===== src/rtl/divider_pkg.sv =====
// rtl/divider_pkg.sv - shared state type and limits for the divider shift control
package divider_pkg;

  typedef enum logic [1:0] {
    IDLE,
    LOAD,
    SHIFT,
    DONE
  } state_e;

  localparam int SHIFT_POS_W    = 3;
  localparam int MAX_STEP_LIMIT = 7;

endpackage


===== src/rtl/right_shift_sequencer.sv =====
// rtl/right_shift_sequencer.sv - splits a right shift of N into a load plus capped shift steps
module right_shift_sequencer
  import divider_pkg::*;
#(
  parameter int WIDTH    = 17,
  parameter int AMT_W    = 5,
  parameter int MAX_STEP = 7
) (
  input  logic                   clk,
  input  logic                   rst_b,
  input  logic                   start,
  input  logic [AMT_W-1:0]       amount,
  input  logic                   abort,
  output logic                   sh_load,
  output logic                   sh_enable,
  output logic [SHIFT_POS_W-1:0] sh_shift_pos,
  output logic                   busy,
  output logic                   done,
  output logic                   aborted,
  output logic [AMT_W-1:0]       step_count
);

  if (MAX_STEP < 1 || MAX_STEP > MAX_STEP_LIMIT) begin : g_bad_max_step
    $error("MAX_STEP out of range");
  end
  if ((1 << AMT_W) <= WIDTH) begin : g_bad_amt_w
    $error("AMT_W too narrow for WIDTH");
  end

  localparam logic [AMT_W-1:0] WIDTH_A    = AMT_W'(WIDTH);
  localparam logic [AMT_W-1:0] MAX_STEP_A = AMT_W'(MAX_STEP);

  state_e           state_q, state_d;
  logic [AMT_W-1:0] rem_q, rem_d;
  logic [AMT_W-1:0] steps_q, steps_d;
  logic             aborted_q, aborted_d;
  logic [AMT_W-1:0] step;
  logic [AMT_W-1:0] rem_after;

  assign step      = (rem_q < MAX_STEP_A) ? rem_q : MAX_STEP_A;
  assign rem_after = rem_q - step;

  always_ff @(posedge clk) begin
    if (rst_b) begin
      state_q   <= IDLE;
      rem_q     <= '0;
      steps_q   <= '0;
      aborted_q <= 1'b0;
    end else begin
      state_q   <= state_d;
      rem_q     <= rem_d;
      steps_q   <= steps_d;
      aborted_q <= aborted_d;
    end
  end

  // step_count advances as each enable cycle is entered, so it already counts the current one
  always_comb begin
    state_d   = state_q;
    rem_d     = rem_q;
    steps_d   = steps_q;
    aborted_d = 1'b0;
    unique case (state_q)
      IDLE: begin
        if (start) begin
          rem_d   = (amount > WIDTH_A) ? WIDTH_A : amount;
          steps_d = '0;
          state_d = LOAD;
        end
      end
      LOAD: begin
        if (abort) begin
          state_d   = IDLE;
          aborted_d = 1'b1;
        end else if (rem_q == '0) begin
          state_d = DONE;
        end else begin
          state_d = SHIFT;
          steps_d = steps_q + 1'b1;
        end
      end
      SHIFT: begin
        if (abort) begin
          state_d   = IDLE;
          aborted_d = 1'b1;
        end else begin
          rem_d = rem_after;
          if (rem_after == '0) begin
            state_d = DONE;
          end else begin
            steps_d = steps_q + 1'b1;
          end
        end
      end
      DONE: state_d = IDLE;
      default: state_d = IDLE;
    endcase
  end

  assign sh_load      = (state_q == LOAD);
  assign sh_enable    = (state_q == SHIFT);
  assign sh_shift_pos = sh_enable ? step[SHIFT_POS_W-1:0] : '0;
  assign busy         = (state_q == LOAD) || (state_q == SHIFT);
  assign done         = (state_q == DONE);
  assign aborted      = aborted_q;
  assign step_count   = steps_q;

endmodule


===== config.mk =====
export PLATFORM = ihp-sg13g2
export DESIGN_NAME = right_shift_sequencer
export DESIGN_NICKNAME = d
export VERILOG_FILES = /design/src/rtl/divider_pkg.sv /design/src/rtl/right_shift_sequencer.sv
export SDC_FILE = /design/constraint.sdc
export NUM_CORES = 1
export LEC_CHECK = 0
export ABC_AREA = 1
export BUFFER_PORTS_ARGS = -buffer_cell sg13g2_buf_4
export CAP_MARGIN = 0
export CORE_AREA = 17 17 80 83
export DETAILED_ROUTE_END_ITERATION = 10
export DIE_AREA = 0 0 97 100
export GPL_TIMING_DRIVEN = 0
export SYNTH_ARGS = -nofsm -noshare
export SYNTH_HDL_FRONTEND = slang
export SYNTH_SLANG_ARGS = --single-unit

===== constraint.sdc =====
create_clock -name clk -period 0.95 [get_ports clk]
set_input_delay 0.1425 -clock clk [delete_from_list [all_inputs] [get_ports clk]]
set_output_delay 0.1425 -clock clk [all_outputs]
set_load 0.05 [all_outputs]

==> results.cfg, run 1 <==
[clock_tree]
cts-htree-levels = 1
cts_buffer_depth = 2
cts_buffers = 3
cts.clk_slew.worst_paths_ns = 0.09
insertion_delay_ns = 0.18
clockRootBuffer = buf_2
clock_sinks = 13
cts_hold_buf = 0
cts_tree = built

[power_and_ir_drop]
p_leak_uw = 0.109
p_per_area_nw_per_um2 = 623
irDropWorstVdd_v = 0.00453

[placed_design]
portBuffers = 21
pre_cts_slack_ns = -0.110
place.gp.congestion = 0.455
hpwl_um = 2370

[worst_setup_path]
max_stage_delay_ns = 0.23
crit_arrival_ns = 1.04
crit_start = rem_q[3]$_SDFFE_PP0P_
ff2ff_path_depth = 8
crit_fanout = 6
r2r-end = step_count[1]$_SDFFE_PP0P_
reg2reg_from = rem_q[3]$_SDFFE_PP0P_
cp_slowest_cell = dfrbpq_2
worst-setup-path-type = reg -> reg
crit_end = step_count[1]$_SDFFE_PP0P_
required_ns = 1.00
end_kind = flip-flop
crit_cells = 8
worstSetupStartpointType = flip-flop
rrSetupSlack_ns = -0.04
crit_top_cell = nor2_2
path_buf_inv = 2
path_cells = nor2_2 -> buf_1 -> nor2_2 -> nor2_2 -> inv_2 -> nand2_2 -> nand2_1 -> a21oi_1
path_delay_family = simple AND/OR/NAND/NOR gates

[timing]
fin_crit_ns = 0.988
rsz0062_at_grt = yes
drv_fanout = 0
tns_ns = -0.202
holdWs_ns = 0.101
finalSetupViolCount = 10
slew_headroom_pct = 93.7
fin_worst_skew_ns = 0.0120
hold_violations = 0
maxSlewViolCount = 0
worst_pin_slew_ns = 0.158
worst_slack_ns = -0.0376
clock.fmax_mhz = 1010
period_share_pct = 104

[yosys]
ys_seq_elements = 13
netlist_area_um2 = 1540
synthCells = 123
seq_area_frac_synth_pct = 41.2
syn_area_per_cell_um2 = 12.6
yosysTopAreaCellShare_pct = 41.2
yosysWarnings = 1
synth_top_area_cell = dfrbpq_1
synthTopCellsByArea = dfrbpq_1, nand2_1, nor2_1
yosysUniqueCellTypes = 18

[layout]
mostFrequentLayoutCells = nand2_1, buf_4, buf_1
diodes = 0
fin_util_pct = 60.7
nFillCells = 214
finalNetCount = 192
final_common_cell = nand2_1
syn_to_final_growth_pct = 48.3
drive_above_1_share_pct = 36.3

[drt]
vias = 932
finalWirelength_um = 3370
drc_errors = 0
firstDrtPassIters = 4
ant_nets = 0
wire_per_inst_um = 18.5
drt_iter0_markers = 76
viasPerCell = 5.12

[hold_path]
hold_class = in -> reg

[die]
core_um2 = 3770
dieHeight_um = 100
die_area_um2 = 9700
io_pins = 22
start_util_pct = 40.9
num_rows = 16
die_w_um = 97
num_tap_cells = 0

[outcome]
status = finished, violations left
violations = negative setup slack

[global_route]
grt_pass1_wl_um = 5070
antenna_found_initial = 0
grt_max_degree = 9
first_global_vias = 865
grt_remaining_overflow = 0
grt_usage_pct = 4.83

[flow_run]
maxCapViolCount = 0
## worst reg2reg max path, delay by kind of cell, from the launching register on
family / cells / stage delay, ns
compound gates: 1 / 0.07
flops: 1 / 0.23
buf+inv: 2 / 0.19
simple gates: 5 / 0.38
## Yosys cell counts
cell type  count
tiehi          1
nor2b_1        3
nand2b_2       1
nand2_2        3
dfrbpq_1      13
inv_1         13
inv_4          2
nor2_2         6
nor2_1        19
nand2b_1       2
xnor2_1        1
a22oi_1        1
nand3_1        6
nor3_1         6
inv_2          1
o21ai_1        9
a21oi_1       15
nand2_1       21
## cell families after synthesis
| logic type | Yosys count | synth area share [%] |
|---|---|---|
| AOI/OAI and AO/OA | 25 | 14.8 |
| buffers and inverters | 16 | 6.46 |
| other | 1 | 0.470 |
| DFF | 13 | 41.2 |
| xor gates and xnor gates | 1 | 0.940 |
| and+or+nand+nor | 67 | 36.1 |
## worst min path at each step
stage | from | end | slack, ns | cells past startpoint
after floorplan | rst_b | rem_q[4]$_SDFFE_PP0P_ | 0.20 | 1
after global placement | step_count[3]$_SDFFE_PP0P_ | step_count[3]$_SDFFE_PP0P_ | 0.30 | 2
after detailed placement | rst_b | step_count[2]$_SDFFE_PP0P_ | 0.30 | 2
after CTS | abort | state_q[1]$_SDFFE_PP0P_ | 0.1 | 2
after global routing | abort | state_q[1]$_SDFFE_PP0P_ | 0.09 | 2
final | abort | state_q[1]$_SDFFE_PP0P_ | 0.10 | 2
## layout make-up
cell class | count | area (um2) | share of cell area (%)
Multi-Input combinational cell | 93 | 873 | 38.1
Sequential cell | 13 | 646 | 28.2
Timing Repair Buffer | 43 | 535 | 23.4
Inverter | 16 | 109 | 4.75
Tie cell | 13 | 94.3 | 4.12
Clock buffer | 3 | 27.2 | 1.19
Clock inverter | 1 | 5.44 | 0.238
## layer usage
layer	track usage (%)	part of all wire, %	wire length, um
Metal2	13.6	59	2000
Metal3	6.72	38	1290
Metal4	0	2.3	79
Metal5	0	0	0
## stage by stage
| stage | power, uW | instances | cell area (um2) |
|---|---|---|---|
| 2_1_floorplan | 1040 | 135 | 1650 |
| 3_3_place_gp | 1140 | 156 | 1950 |
| 3_5_place_dp | 1140 | 157 | 1960 |
| 4_1_cts | 1370 | 170 | 2130 |
| 5_1_grt | 1490 | 182 | 2290 |
| 6_report | 1430 | 182 | 2290 |
## flip-flops by register name, indices dropped and copies added (netlist names)
signal	count
state_q	2
rem_q	5
aborted	1
step_count	5
## where the power goes
part	total, uW	switching (uW)	internal (uW)
sequential	818	28.4	790
clock	189	122	67.1
combinational	419	241	178
total	1430	391	1030
## repair_timing
item / in CTS / in global routing
setup buffers: 9 / 12
hold endpoints to repair: 0 / 0
endpoints found under the setup margin: 14 / 15
pin swaps: 7 / 15
resized for setup: 16 / 15
(Power assumes the default switching activity.)
==> run 2, diff against run 1 <==
Settings changed: CORE_AREA 17 17 80 83 to 22 22 85 88, DIE_AREA 0 0 97 100 to 0 0 107 110, PLACE_DENSITY_LB_ADDON from default to 0.15.
==> run 2 against run 1 <==
Compared with the run above:
- the flow still finishes with violations (negative setup slack)
- setup slack better by 0.021 ns
- global-route usage down 0.67 points
- final cell count shrank 2.2%
- core utilization is 4.9 points lower
- sequential share of layout area is 0.56 points higher
- routed wire length down 1.0%
- clock-buffer cell count stayed put
- non-clock buffer count shrank 4
- clock power down 6%
- combinational power down 1%
- via count fell by 0.54%
- critical endpoint is now sh_shift_pos[2]
==> results.cfg, run 2 (synthesis gave the netlist of run 1 again) <==
[hold_path]
holdPathEnd = state_q[1]$_SDFFE_PP0P_
hold_start = abort
hold_depth = 2
hold_class = in -> reg

[timing]
maxSlewViolCount = 0
worst_pin_slew_ns = 0.158
hold_violations = 0
worst_slack_ns = -0.0166
fin_crit_ns = 0.967
drv_fanout = 0
holdWs_ns = 0.111
fin_worst_skew_ns = 0.00243
period_share_pct = 102
rsz0062_at_grt = yes
slew_headroom_pct = 93.7
clock.fmax_mhz = 1030
finalSetupViolCount = 2

[layout]
mostFrequentLayoutCells = nor2_1, nand2_1, buf_4
nFillCells = 244
drive_above_1_share_pct = 32.0
fin_area_um2 = 2250
finalNetCount = 188
syn_to_final_growth_pct = 45.8
diodes = 0
final_common_cell = nor2_1

[die]
num_rows = 17
num_tap_cells = 0
die_area_um2 = 11800
core_um2 = 4040
start_util_pct = 38.2
die_w_um = 107
dieHeight_um = 110
io_pins = 22

[outcome]
violations = negative setup slack
status = finished, violations left

[global_route]
antenna_found_initial = 0
grt_usage_pct = 4.15
grt_pass1_wl_um = 5400
grt_remaining_overflow = 0
first_global_vias = 958
grt_max_degree = 9

[worst_setup_path]
crit_start = state_q[1]$_SDFFE_PP0P_
worstSetupStartpointType = flip-flop
ff2ff_path_depth = 7
reg2reg_from = state_q[1]$_SDFFE_PP0P_
crit_arrival_ns = 0.82
required_ns = 0.81
crit_fanout = 7
end_kind = output pin
worst-setup-path-type = reg -> out
rrSetupSlack_ns = 0
r2r-end = step_count[1]$_SDFFE_PP0P_

[drt]
finalWirelength_um = 3330
drc_errors = 0
viasPerCell = 5.21
metal3_length_um = 1430
wire_per_inst_um = 18.7
firstDrtPassIters = 4
vias = 927
wl_metal2_um = 1790
drt_iter0_markers = 87
wl_metal4_um = 111
top_layer = Metal4
ant_nets = 0

[power_and_ir_drop]
irDropWorstVdd_v = 0.00553
total_power_uw = 1410
p_leak_uw = 0.124
p_per_area_nw_per_um2 = 627

[clock_tree]
insertion_delay_ns = 0.17
cts_buffer_depth = 2
cts.clk_slew.worst_paths_ns = 0.07
clock_sinks = 13
cts-htree-levels = 1
cts_buffers = 3
cts_tree = built
clockRootBuffer = buf_2
cts_hold_buf = 0

[flow_run]
maxCapViolCount = 0

[placed_design]
postPlaceCellArea_um2 = 1960
portBuffers = 21
place.gp.congestion = 0.501
hpwl_um = 2510
pre_cts_slack_ns = -0.125
-- run 2: critical path, stage by stage, from the launching register on --
cell and delay, ns:
dfrbpq_2 0.25, nand2_2 0.14, a21oi_1 0.11, buf_4 0.15
-- run 2: final cells by class --
class                      count  area, um2  share of cell area, %
sequential                    13        648                   28.8
multi-input combinational     93        840                   37.3
clock buffer                   3       27.2                   1.21
timing repair buffer          39        530                   23.5
tie                           13       94.3                   4.19
inverter                      16        107                   4.75
clock inverter                 1       5.44                  0.242
-- run 2: how the worst max path moves through the flow --
stage / cells after the start / end / slack [ns]
2_1_floorplan: 8 / step_count[4]$_SDFFE_PP0P_ / -0.04
3_3_place_gp: 6 / rem_q[1]$_SDFFE_PP0P_ / -0.006
3_5_place_dp: 7 / rem_q[4]$_SDFFE_PP0P_ / -0.13
4_1_cts: 3 / sh_shift_pos[2] / -0.03
5_1_grt: 9 / step_count[3]$_SDFFE_PP0P_ / -0.10
6_report: 3 / sh_shift_pos[2] / -0.02
-- run 2: per-stage QoR --
stage	TNS, ns	cells	util (%)
floorplan	-0.152	135	-
global placement	-0.00600	156	48.3
detailed placement	-0.456	157	48.5
CTS	-0.0470	169	52.6
global route	-1.25	178	55.7
finish	-0.0218	178	55.7
-- run 2: power by group --
part           internal (uW)  switching (uW)
Sequential               793            28.5
Clock                   66.7             111
Combinational            183             231
Total                   1040             370
-- run 2: repair_timing --
action | in CTS | in global routing
setup endpoints to repair | 15 | 17
setup buffers | 8 | 9
gates resized for setup | 11 | 11
gates cloned | 0 | 0
pin swaps | 5 | 11
-- run 2: metal layers --
metal   vias to the layer above  GRT usage (%)
Metal1                      502              -
Metal2                      403           10.5
Metal3                       22           6.56
Metal4                        0              0
Metal5                        -              0
